[src/rtl/rx_parity_accumulator.sv]
// rtl/rx_parity_accumulator.sv - serial bit-by-bit parity accumulator for the USART receive path
module rx_parity_accumulator #(
    parameter int MAX_DATA_BITS = 9,
    parameter int BITS_W        = 4,
    parameter int CNT_W         = 8
) (
    input  logic              i_clk,
    input  logic              i_rst,
    input  logic              i_start,
    input  logic [BITS_W-1:0] i_data_bits,
    input  logic              i_parity_en,
    input  logic              i_parity_odd,
    input  logic              i_bit_valid,
    input  logic              i_bit,
    input  logic              i_err_clr,
    output logic              o_busy,
    output logic              o_done,
    output logic              o_parity_err,
    output logic              o_parity_calc,
    output logic [CNT_W-1:0]  o_err_cnt
);

    typedef enum logic [1:0] {
        S_IDLE   = 2'd0,
        S_DATA   = 2'd1,
        S_PARITY = 2'd2
    } state_t;

    localparam logic [BITS_W-1:0] MAX_BITS = BITS_W'(MAX_DATA_BITS);
    localparam logic [CNT_W-1:0]  CNT_MAX  = '1;

    state_t            state_q, state_d;
    logic [BITS_W-1:0] bit_cnt_q, bit_cnt_d;
    logic [BITS_W-1:0] n_q, n_d;
    logic              acc_q, acc_d;
    logic              odd_q, odd_d;
    logic              par_en_q, par_en_d;
    logic              done_q, done_d;
    logic              perr_q, perr_d;
    logic [CNT_W-1:0]  cnt_q, cnt_d;

    logic [BITS_W-1:0] n_eff;
    logic [BITS_W-1:0] bit_cnt_inc;
    logic              frame_err;
    logic              cnt_inc;

    // Clamp the requested width into 1..MAX_DATA_BITS before latching it
    always_comb begin
        n_eff = i_data_bits;
        if (i_data_bits == '0) begin
            n_eff = BITS_W'(1);
        end else if (i_data_bits > MAX_BITS) begin
            n_eff = MAX_BITS;
        end
    end

    // Frame sequencing: start latches config, data bits fold into the accumulator, parity bit is judged
    always_comb begin
        state_d     = state_q;
        bit_cnt_d   = bit_cnt_q;
        n_d         = n_q;
        acc_d       = acc_q;
        odd_d       = odd_q;
        par_en_d    = par_en_q;
        done_d      = 1'b0;
        perr_d      = perr_q;
        frame_err   = 1'b0;
        cnt_inc     = 1'b0;
        bit_cnt_inc = bit_cnt_q + BITS_W'(1);

        if (i_start) begin
            // A start always wins, aborting any frame in flight and dropping a same-cycle bit
            n_d       = n_eff;
            par_en_d  = i_parity_en;
            odd_d     = i_parity_odd;
            acc_d     = 1'b0;
            bit_cnt_d = '0;
            perr_d    = 1'b0;
            state_d   = S_DATA;
        end else begin
            case (state_q)
                S_DATA: begin
                    if (i_bit_valid) begin
                        acc_d     = acc_q ^ i_bit;
                        bit_cnt_d = bit_cnt_inc;
                        if (bit_cnt_inc == n_q) begin
                            if (par_en_q) begin
                                state_d = S_PARITY;
                            end else begin
                                state_d = S_IDLE;
                                done_d  = 1'b1;
                                perr_d  = 1'b0;
                            end
                        end
                    end
                end
                S_PARITY: begin
                    if (i_bit_valid) begin
                        frame_err = acc_q ^ odd_q ^ i_bit;
                        perr_d    = frame_err;
                        done_d    = 1'b1;
                        cnt_inc   = frame_err;
                        state_d   = S_IDLE;
                    end
                end
                default: begin
                    // Idle: stray bits are ignored and the accumulator holds
                end
            endcase
        end
    end

    // Saturating error counter; a clear overrides a coincident increment
    always_comb begin
        cnt_d = cnt_q;
        if (i_err_clr) begin
            cnt_d = '0;
        end else if (cnt_inc && (cnt_q != CNT_MAX)) begin
            cnt_d = cnt_q + CNT_W'(1);
        end
    end

    // State and registered outputs, cleared asynchronously
    always_ff @(posedge i_clk or posedge i_rst) begin
        if (i_rst) begin
            state_q   <= S_IDLE;
            bit_cnt_q <= '0;
            n_q       <= BITS_W'(1);
            acc_q     <= 1'b0;
            odd_q     <= 1'b0;
            par_en_q  <= 1'b0;
            done_q    <= 1'b0;
            perr_q    <= 1'b0;
            cnt_q     <= '0;
        end else begin
            state_q   <= state_d;
            bit_cnt_q <= bit_cnt_d;
            n_q       <= n_d;
            acc_q     <= acc_d;
            odd_q     <= odd_d;
            par_en_q  <= par_en_d;
            done_q    <= done_d;
            perr_q    <= perr_d;
            cnt_q     <= cnt_d;
        end
    end

    assign o_busy        = (state_q != S_IDLE);
    assign o_done        = done_q;
    assign o_parity_err  = perr_q;
    assign o_parity_calc = acc_q ^ odd_q;
    assign o_err_cnt     = cnt_q;

endmodule

[config.mk]
export PLATFORM = ihp-sg13g2
export DESIGN_NAME = rx_parity_accumulator
export DESIGN_NICKNAME = d
export VERILOG_FILES = /design/src/rtl/rx_parity_accumulator.sv
export SDC_FILE = /design/constraint.sdc
export NUM_CORES = 1
export LEC_CHECK = 0
export BUFFER_PORTS_ARGS = -buffer_cell sg13g2_buf_2
export CAP_MARGIN = 40
export CORE_UTILIZATION = 55
export DETAILED_ROUTE_END_ITERATION = 10
export HOLD_SLACK_MARGIN = 0.1
export PLACE_DENSITY = 0.81
export SLEW_MARGIN = 20
export SYNTH_ARGS = -nofsm -noshare
export SYNTH_HDL_FRONTEND = slang
export SYNTH_SLANG_ARGS = --single-unit
[constraint.sdc]
create_clock -name i_clk -period 1.29 [get_ports i_clk]
set_input_delay 0 -clock i_clk [delete_from_list [all_inputs] [get_ports i_clk]]
set_output_delay 0 -clock i_clk [all_outputs]
set_load 0.03 [all_outputs]
After elaboration in Yosys (flattened, before gate mapping)
Index checks and enable logic that the tools add are counted.

Register bits: 23. Bits in latches: 0. Memory bits (writable): 0. ROM bits: 0. Input bits: 12. Output and inout bits: 12. Memories kept: 0.

Add/subtract/negate cells: 2. Multipliers: 0. Div/mod/pow operators: 0. Order comparisons: 1. Equal/unequal tests: 8. Shifts and indexed selects: 0. Multiplexer cells: 31. Bitwise operators: 3. Reductions and logical operators: 10.

Operator list (count): 2-to-1 mux 4 bit (5); 2-to-1 mux 1 bit (16); 2-to-1 mux 8 bit (2); != test 3 bit (second input constant) (4); 2-to-1 mux 2 bit (5); adder 8 x 1 -> 8 bit (second input constant) (1); != test 8 bit (second input constant) (1); nonzero test 2 bit (4); AND reduction 5 bit (1); adder 4 x 1 -> 4 bit (second input constant) (1); equality test 4 bit (1); > comparator 4 bit (second input constant) (1); logical NOT 4 bit (1); one-hot mux 1 bit (2 select lines) (2); one-hot mux 2 bit (2 select lines) (1); AND reduction 4 bit (1); nonzero test 3 bit (1); XOR 1 bit (3); equality test 2 x 1 -> 1 bit (second input constant) (1); equality test 2 bit (second input constant) (1); AND reduction 2 bit (1); logical AND 1 bit (1).

Longest topological paths before layout
Gate-level depths: netlist (run 1).

Word-level depth: 8. Mapped depth: 6. Gate-level depth less buffers: 5.

Worst setup path before layout (run 1)
OpenSTA, ideal clock, no wires.

Path kind: register -> register. Start: register acc_q. End: register cnt_q[1] (netlist: o_err_cnt[1]). Arrival time: 1.093 ns. Slack: 0.070 ns. Cell stages (with the launch flop): 7. Period minus slack after synthesis: 1.220 ns. Path through: dfrbpq_1 > xor2_1 > xor2_1 > nand3_1 > buf_4 > or4_1 > o21ai_1.

Cells in the longest elaborated chain, start to end: 7.

Ends and longest elaborated chain: start: declaration (line 35) `logic acc_q, acc_d;`; start signal: assignment (line 129) `acc_q <= 1'b0;`; start signal: assignment (line 139) `acc_q <= acc_d;`; XOR 1 bit; net o_parity_calc (line 19) `output logic o_parity_calc,`; XOR 1 bit (line 99) `frame_err = acc_q ^ odd_q ^ i_bit;`; 2-to-1 mux 1 bit (3 in a row); logical AND 1 bit (line 118) `end else if (cnt_inc && (cnt_q != CNT_MAX)) begin`; nonzero test 2 bit (no source line); end signal: assignment (line 144) `cnt_q <= cnt_d;`; end: declaration (line 40) `logic [CNT_W-1:0] cnt_q, cnt_d;`.

The timed path passes the listed nets, and every way through them passes these cells. A chain may end at the register's enable or synchronous reset.

Worst setup path in the final report (run 1)
Start: input port i_bit_valid. End: register cnt_q[1] (netlist: o_err_cnt[1]).

Cells in the longest elaborated chain, start to end: 5.

Ends and longest elaborated chain: start: declaration (line 13) `input logic i_bit_valid,`; 2-to-1 mux 1 bit (3 in a row); logical AND 1 bit (line 118); nonzero test 2 bit (no source line).

Every way passes these cells.

==> flow_metrics.tcl, run 1 <==
set metrics [dict create \
    path_clk_slew_ns 0.07 \
    htree_levels 2 \
    antenna_found_initial 0 \
    worst_slew_pin_slew_ns 0.236 \
    wl_per_cell_um 22.3 \
    yosysTopAreaCellShare_pct 52.0 \
    critPathLaunchType "primary input" \
    synth_compound_area_share_pct 8.54 \
    num_antenna_cells 0 \
    finalSetupViolCount 0 \
    nWellTaps 0 \
    grt_setup_unrepaired "false" \
    critPathRequiredTime_ns 1.34 \
    synth_xor_area_share_pct 8.71 \
    coreArea_sq_mm 0.00377 \
    critPathMaxFanout 8 \
    final_cell_mix "29 x buf_2, 23 x dfrbpq_1, 11 x nor2_1, 11 x dlygate4sd3_1, 10 x nand2_1" \
    p_per_area_mw_per_mm2 531 \
    insertion_delay_ns 0.19 \
    yosys-top-cells-area "dfrbpq_1 52%, xor2_1 6.0%, nor2_1 3.7%" \
    yosys_warnings 1 \
    routed-wl-metal3_mm 1.52 \
    wl_metal4_um 52 \
    crit_arrival_ns 1.23 \
    gp_routability_congestion 0.495 \
    dr.max_layer_used "Metal4" \
    p_clk_share_pct 16.4 \
    power.leakage_nw 84.9 \
    cts_buffer_depth 2 \
    combPwrFrac_pct 11.1 \
    seq_power_share_pct 72.5 \
    power.internal_mw 1.16 \
    synthMuxAreaShare_pct 2.51 \
    ant_nets 0 \
    cts_buffers 5 \
    die_area_sq_mm 0.00956 \
    via_per_inst 5.91 \
    synth_seq_area_share_pct 52.0 \
    slew_violations 0 \
    drc 0 \
    status "completed" \
    syn-num-nets 138 \
    rows 16 \
    drt-metal2-wl_mm 2.24 \
    synthCells 126 \
    final_common_cell "buf_2" \
    rr_worst_depth 6 \
    fin_area_sq_mm 0.00264 \
    fin_crit_ns 1.18 \
    clock_sinks 23 \
    synth_comb_area_leader "simple AND/OR/NAND/NOR gates" \
    finalHoldWorstSlack_ns 0.183 \
    synth_area_leader_cell "dfrbpq_1" \
    fin_tns_setup_ns 0 \
    switching_share_pct 17.4 \
    dr.pass1.iters 4 \
    syn_area_sq_mm 0.00217 \
    grt_pass1_vias 1037 \
    drv_cap 0 \
    die_h_um 97.8 \
    ys_seq_elements 23 \
    drt-total-wl_mm 3.81 \
    cp-end-kind "flop" \
    syn2layout_area_growth_pct 21.7 \
    place_area_sq_mm 0.00240 \
    max-slew-margin-rel_pct 90.6 \
    cts_setup_buffers 0 \
    hold_class "in2reg" \
    num_vias 1011 \
    overflow 0 \
    drv_fanout 0 \
    hold_violations 0 \
    hold_depth 5 \
    vdd_drop_max_mv 3.10 \
    drive_gt1_share_pct 18.1 \
    initial_utilization_pct 57.4 \
    gr-usage-all-layers_pct 6.14 \
    synth_cell_type_count 26 \
    root_buffer "buf_2" \
    grt_first_pass_wirelength_mm 6.39 \
    switching_power_mw 0.244 \
    fmax_ghz 0.850 \
    grt_start_max_net_pins 9 \
    fillers 190 \
    ioPinCount 24 \
    synthSimpleGateAreaFrac_pct 25.6 \
    fin_util_pct 69.9 \
    portBuffers 23 \
    nets 184 \
    fin_crit_sh_pct 91.2 \
    drt-initial-drc-count 75 \
    path_class "in2reg" \
    avgSynthCellArea_sq_um 17.2 \
    clock_skew_ns 0.00657 \
    dp_hpwl_mm 2.92 \
    cts_tree "done" \
    power_mw 1.40 \
    die_w_um 97.8 \
]
==> logic make-up (layout without fill, tap and decap cells) <==
family	Yosys count	after routing
AO/OA/AOI/OAI	19	19
XOR/XNOR	13	13
buffers and inverters	8	53
flip-flops	23	23
multiplexers	3	3
AND/OR/NAND/NOR	60	60
==> cells in the mapped netlist <==
cell,number
or3_1,4
and4_1,1
nand4_1,2
or4_1,1
mux2_1,3
a221oi_1,1
nand2_1,10
nand3b_1,1
nand2b_1,7
and4_2,2
and2_1,4
dfrbpq_1,23
xor2_1,9
buf_1,2
inv_1,5
xnor2_1,4
nor4_1,1
nand3_1,7
or2_1,2
buf_4,1
o21ai_1,8
a21o_1,2
a21oi_1,8
nor2b_1,3
nor2_1,11
nor3_1,4
==> flip-flops by register name, indices dropped and copies added (netlist names) <==
register      flops
o_done            1
par_en_q          1
state_q           2
acc_q             1
o_parity_err      1
bit_cnt_q         4
o_err_cnt         8
odd_q             1
n_q               4
==> critical path, stage by stage <==
cell and delay, ns:
dlygate4sd3_1 0.35, buf_2 0.09, nor2b_1 0.12, and2_1 0.17, nand3_1 0.12, buf_2 0.14, or4_1 0.18, o21ai_1 0.06
==> layout make-up <==
| cell class | count | area [sq um] | area share [%] |
|---|---|---|---|
| sequential | 23 | 1130 | 42.7 |
| multi-input combinational | 95 | 983 | 37.3 |
| timing repair buffer | 42 | 448 | 17.0 |
| clock buffer | 5 | 45.4 | 1.72 |
| inverter | 5 | 27.2 | 1.03 |
| clock inverter | 1 | 5.44 | 0.206 |
==> power by group through the flow <==
stage / Sequential [mW] / Combinational (mW) / Clock [mW]
floorplan: 1.03 / 0.0896 / 0
global placement: 1.03 / 0.130 / 0
detailed placement: 1.03 / 0.134 / 0
CTS: 1.01 / 0.155 / 0.227
global route: 1.01 / 0.172 / 0.261
finish: 1.01 / 0.155 / 0.230
==> metrics by stage <==
stage | setup slack, ns | std cells
CTS | 0.0878 | 171
detailed placement | 0.122 | 154
global placement | 0.224 | 154
finish | 0.113 | 171
floorplan | 0.0698 | 126
global route | 0.0462 | 171
==> path summary, 6_finish.rpt <==
kind | from | endpoint | slack (ns)
setup / recovery | i_bit_valid | o_err_cnt[1] | 0.11
hold / removal | i_data_bits[1] | n_q[0] | 0.18
setup reg to reg | acc_q | o_err_cnt[1] | 0.13
hold reg to reg | o_err_cnt[7] | o_err_cnt[7] | 0.33
max in group asynchronous | i_rst | o_err_cnt[0] | 0.52
min in group asynchronous | i_rst | n_q[1] | 0.46
==> per-layer routing <==
layer	GRT usage, %	up-vias
Metal4	0	0
Metal2	17.2	455
Metal3	8.51	15
Metal5	0	-
Metal1	-	541
==> timing repair <==
| item | in CTS | in global routing |
|---|---|---|
| gates resized for setup | 0 | 1 |
| setup endpoints to repair | 0 | 1 |
| hold buffers | 11 | 0 |
| hold endpoints to repair | 20 | 0 |
Power figures use the tool's default switching activity.
==> run 2, diff against run 1 <==
BUFFER_PORTS_ARGS = -buffer_cell sg13g2_buf_4   (was -buffer_cell sg13g2_buf_2)
clock period = 1.3 ns   (was 1.29 ns; I/O delays follow)
==> flow_metrics.tcl, run 2 (synthesis results as in run 1) <==
set metrics [dict create \
    fin_crit_sh_pct 89.9 \
    overflow 0 \
    status "completed" \
    critPathMaxFanout 8 \
    hold_depth 5 \
    grt_pass1_vias 1068 \
    nets 183 \
    cts_buffer_depth 2 \
    path_clk_slew_ns 0.07 \
    finalSetupViolCount 0 \
    place_ws_ns 0.156 \
    clock_skew_ns 0.00760 \
    ant_nets 0 \
    fmax_ghz 0.856 \
    crit_arrival_ns 1.24 \
    gr-usage-all-layers_pct 6.41 \
    portBuffers 23 \
    insertion_delay_ns 0.20 \
    antenna_found_initial 0 \
    fillers 170 \
    worst_slew_pin_slew_ns 0.244 \
    initial_utilization_pct 57.4 \
    clock_sinks 23 \
    drv_cap 0 \
    cts.repair.resized 0 \
    wl_per_cell_um 22.9 \
    critPathRequiredTime_ns 1.38 \
    die_w_um 97.8 \
    drive_gt1_share_pct 17.6 \
    dp_hpwl_mm 2.93 \
    drt-initial-drc-count 50 \
    rr_worst_depth 6 \
    drc 0 \
    critPathLaunchType "flop" \
    drt-total-wl_mm 3.90 \
    cts_tree "done" \
    wl_metal4_um 109 \
    grt_start_max_net_pins 9 \
    ioPinCount 24 \
    finalWorstSetupSlack_ns 0.131 \
    hold_violations 0 \
    power.leakage_nw 83.6 \
    drt-metal2-wl_mm 2.15 \
    slew_violations 0 \
    die_h_um 97.8 \
    num_antenna_cells 0 \
    hold_class "in2reg" \
    grt_setup_unrepaired "false" \
    root_buffer "buf_2" \
    grt_first_pass_wirelength_mm 6.64 \
    largest_reg_flops 8 \
    fin_crit_ns 1.17 \
    gp_routability_congestion 0.485 \
    cp-end-kind "flop" \
    max-slew-margin-rel_pct 90.3 \
    rows 16 \
    htree_levels 2 \
    dr.pass1.iters 5 \
    routed-wl-metal3_mm 1.62 \
    final_cell_mix "23 x dfrbpq_1, 23 x buf_4, 11 x nor2_1" \
    die_area_sq_mm 0.00956 \
    cts_buffers 5 \
    p_per_area_mw_per_mm2 511 \
    num_vias 1007 \
    vdd_drop_max_mv 3.38 \
    drv_fanout 0 \
    coreArea_sq_mm 0.00377 \
    nWellTaps 0 \
    syn2layout_area_growth_pct 26.2 \
    fin_tns_setup_ns 0 \
    path_class "reg2reg" \
    via_per_inst 5.92 \
    power_mw 1.40 \
]
==> run 2: cell count changes in the layout (fill, tap and decap cells not counted) <==
cell / delta
buf_1: +2
buf_2: -24
buf_4: +23
dlygate4sd3_1: -2
==> run 2: final cells by class <==
cell class	count	area [sq um]	area share [%]
flip-flops and latches	23	1130	41.2
multi-input cells	95	983	36.0
repair buffers	41	546	20.0
inverters	5	27.2	0.995
clock buffers	5	45.4	1.66
clock inverters	1	5.44	0.199
==> run 2: repair_timing <==
item,in CTS,in global routing
hold endpoints to repair,16,0
setup buffers,0,0
hold buffers,9,0
==> run 2: stage by stage <==
step / hold slack, ns / cells / instance area (sq um) / utilization (%)
3_3_place_gp: 0.147 / 155 / 2540 / 67.2
4_1_cts: 0.101 / 170 / 2730 / 72.5
5_1_grt: 0.110 / 170 / 2730 / 72.5
6_report: 0.108 / 170 / 2730 / 72.5
2_1_floorplan: 0.0527 / 126 / 2170 / -
3_5_place_dp: 0.149 / 155 / 2540 / 67.2
==> run 2: final timing paths <==
check,startpoint,to,slack (ns)
max,acc_q,o_err_cnt[3],0.13
min,i_start,o_err_cnt[4],0.11
max reg2reg,acc_q,o_err_cnt[3],0.13
min reg2reg,n_q[2],n_q[2],0.33
max in group asynchronous,i_rst,o_err_cnt[0],0.98
min in group asynchronous,i_rst,acc_q,0.25
==> run 2: worst max-delay path, cell delays in order (launching register included) <==
cell and delay [ns]:
dfrbpq_1 0.22, xor2_1 0.16, xor2_1 0.15, nand3_1 0.11, buf_1 0.16, or3_1 0.15, a21oi_1 0.08
==> run 2: where the power goes <==
group	internal, mW	switching (mW)
Sequential	0.985	0.0204
Combinational	0.0904	0.0736
Clock	0.0793	0.147
Total	1.16	0.241
==> run 2: routing by layer <==
layer   up-vias  share of wire [%]  global-route usage (%)
Metal2      431                 55                    17.1
Metal3       33                 41                    9.56
Metal1      539                  -                       -
Metal4        4                2.8                       0
Metal5        -               0.49                       0
==> run 3, diff against run 2 <==
CORE_UTILIZATION = 45   (was 55)
PLACE_DENSITY = 0.8   (was 0.81)
clock period = 1 ns   (was 1.3 ns; I/O delays follow)
==> flow_metrics.tcl, run 3 (synthesis results as in run 1) <==
set metrics [dict create \
    status "finished with violations" \
    violations "setup timing" \
    num_vias 1134 \
    vdd_drop_max_mv 5.06 \
    die_h_um 104 \
    num_antenna_cells 0 \
    p_per_area_mw_per_mm2 624 \
    dp_hpwl_mm 3.32 \
    hold_violations 0 \
    drive_gt1_share_pct 24.7 \
    critPathMaxFanout 8 \
    power.internal_mw 1.54 \
    antenna_found_initial 0 \
    drt-total-wl_mm 4.52 \
    gr-usage-all-layers_pct 5.98 \
    switching_share_pct 18.1 \
    cts_buffers 5 \
    grt_setup_unrepaired "true" \
    die_area_sq_mm 0.0109 \
    place_area_sq_mm 0.00269 \
    fmax_ghz 0.917 \
    drt-initial-drc-count 53 \
    clock_skew_ns 0.00499 \
    finalWorstSetupSlack_ns -0.0904 \
    critPathLaunchType "flop" \
    final_common_cell "buf_1" \
    fin_area_sq_mm 0.00302 \
    fin_crit_ns 1.09 \
    p_clk_share_pct 15.9 \
    largest_reg_flops 8 \
    cts_tree "done" \
    ioPinCount 24 \
    nets 207 \
    grt_first_pass_wirelength_mm 7.04 \
    syn2layout_area_growth_pct 39.3 \
    rows 17 \
    htree_levels 2 \
    drv_cap 0 \
    die_w_um 104 \
    grt_start_max_net_pins 9 \
    drt-metal2-wl_mm 2.48 \
    fin_tns_setup_ns -0.486 \
    critPathRequiredTime_ns 1.08 \
    switching_power_mw 0.341 \
    seq_power_share_pct 69.6 \
    wl_per_cell_um 23.3 \
    cp-end-kind "flop" \
    nWellTaps 0 \
    max-slew-margin-rel_pct 91.1 \
    insertion_delay_ns 0.20 \
    cts_buffer_depth 2 \
    r2r-start "odd_q" \
    finalHoldWorstSlack_ns 0.112 \
    wl_metal4_um 195 \
    ant_nets 0 \
    crit_arrival_ns 1.17 \
    final_cell_mix "26 x buf_1, 24 x buf_4, 17 x dfrbpq_1" \
    power_mw 1.88 \
    hold_class "in2async" \
    finalSetupViolCount 8 \
    combPwrFrac_pct 14.4 \
    portBuffers 23 \
    clock_sinks 23 \
    drv_fanout 0 \
    worst_slew_pin_slew_ns 0.222 \
    coreArea_sq_mm 0.00444 \
    dp.cells 170 \
    grt_pass1_vias 1183 \
    initial_utilization_pct 48.8 \
    slew_violations 0 \
    place_ws_ns -0.0759 \
    gp_routability_congestion 0.488 \
    path_clk_slew_ns 0.07 \
    power.leakage_nw 108 \
    regToRegSetupSlack_ns -0.09 \
    fin_crit_sh_pct 109 \
    routed-wl-metal3_mm 1.85 \
    overflow 0 \
    rr_worst_depth 6 \
    drc 0 \
    fin_util_pct 67.9 \
    r2r_end "o_err_cnt[5]" \
    path_class "reg2reg" \
    dr.pass1.iters 4 \
    root_buffer "buf_2" \
    via_per_inst 5.85 \
    finalNonFillerCells 194 \
]
==> run 3: power groups by stage <==
stage	combinational, mW	sequential (mW)	clock [mW]
2_1_floorplan	0.115	1.32	0
3_3_place_gp	0.206	1.33	0
3_5_place_dp	0.216	1.33	0
4_1_cts	0.255	1.30	0.306
5_1_grt	0.293	1.31	0.342
6_report	0.272	1.31	0.300
==> run 3: worst max path at each step <==
stage,startpoint,slack (ns),depth (start not counted),to
floorplan,acc_q,-0.21,6,o_err_cnt[1]
global placement,odd_q,-0.02,6,o_err_cnt[1]
detailed placement,odd_q,-0.08,6,o_err_cnt[2]
CTS,acc_q,-0.07,6,o_err_cnt[1]
global route,odd_q,-0.17,6,o_err_cnt[1]
finish,odd_q,-0.09,6,o_err_cnt[5]
==> run 3: what timing repair did <==
item	CTS	global route
gates resized for setup	3	12
setup buffers	3	4
endpoints found under the setup margin	8	14
hold buffers	11	0
hold endpoints to repair	19	0
pin swaps	5	7
==> run 3: metal layers <==
metal	share of wire, %	global-route usage (%)
Metal2	55	15.7
Metal3	41	8.78
Metal5	0	0
Metal4	4.3	0.357
==> run 3: area by class of cell <==
class	count	area (sq um)
Fill cell	226	1420
Sequential cell	23	1140
Multi-Input combinational cell	95	1020
Timing Repair Buffer	65	782
Clock buffer	5	45.4
Inverter	5	27.2
Clock inverter	1	5.44
==> run 3: critical path, cell delays in order, from the launching register on <==
cell	delay [ns]
dfrbpq_2	0.21
xor2_1	0.13
xor2_1	0.16
nand3_1	0.14
buf_4	0.13
or3_1	0.13
a21oi_1	0.07
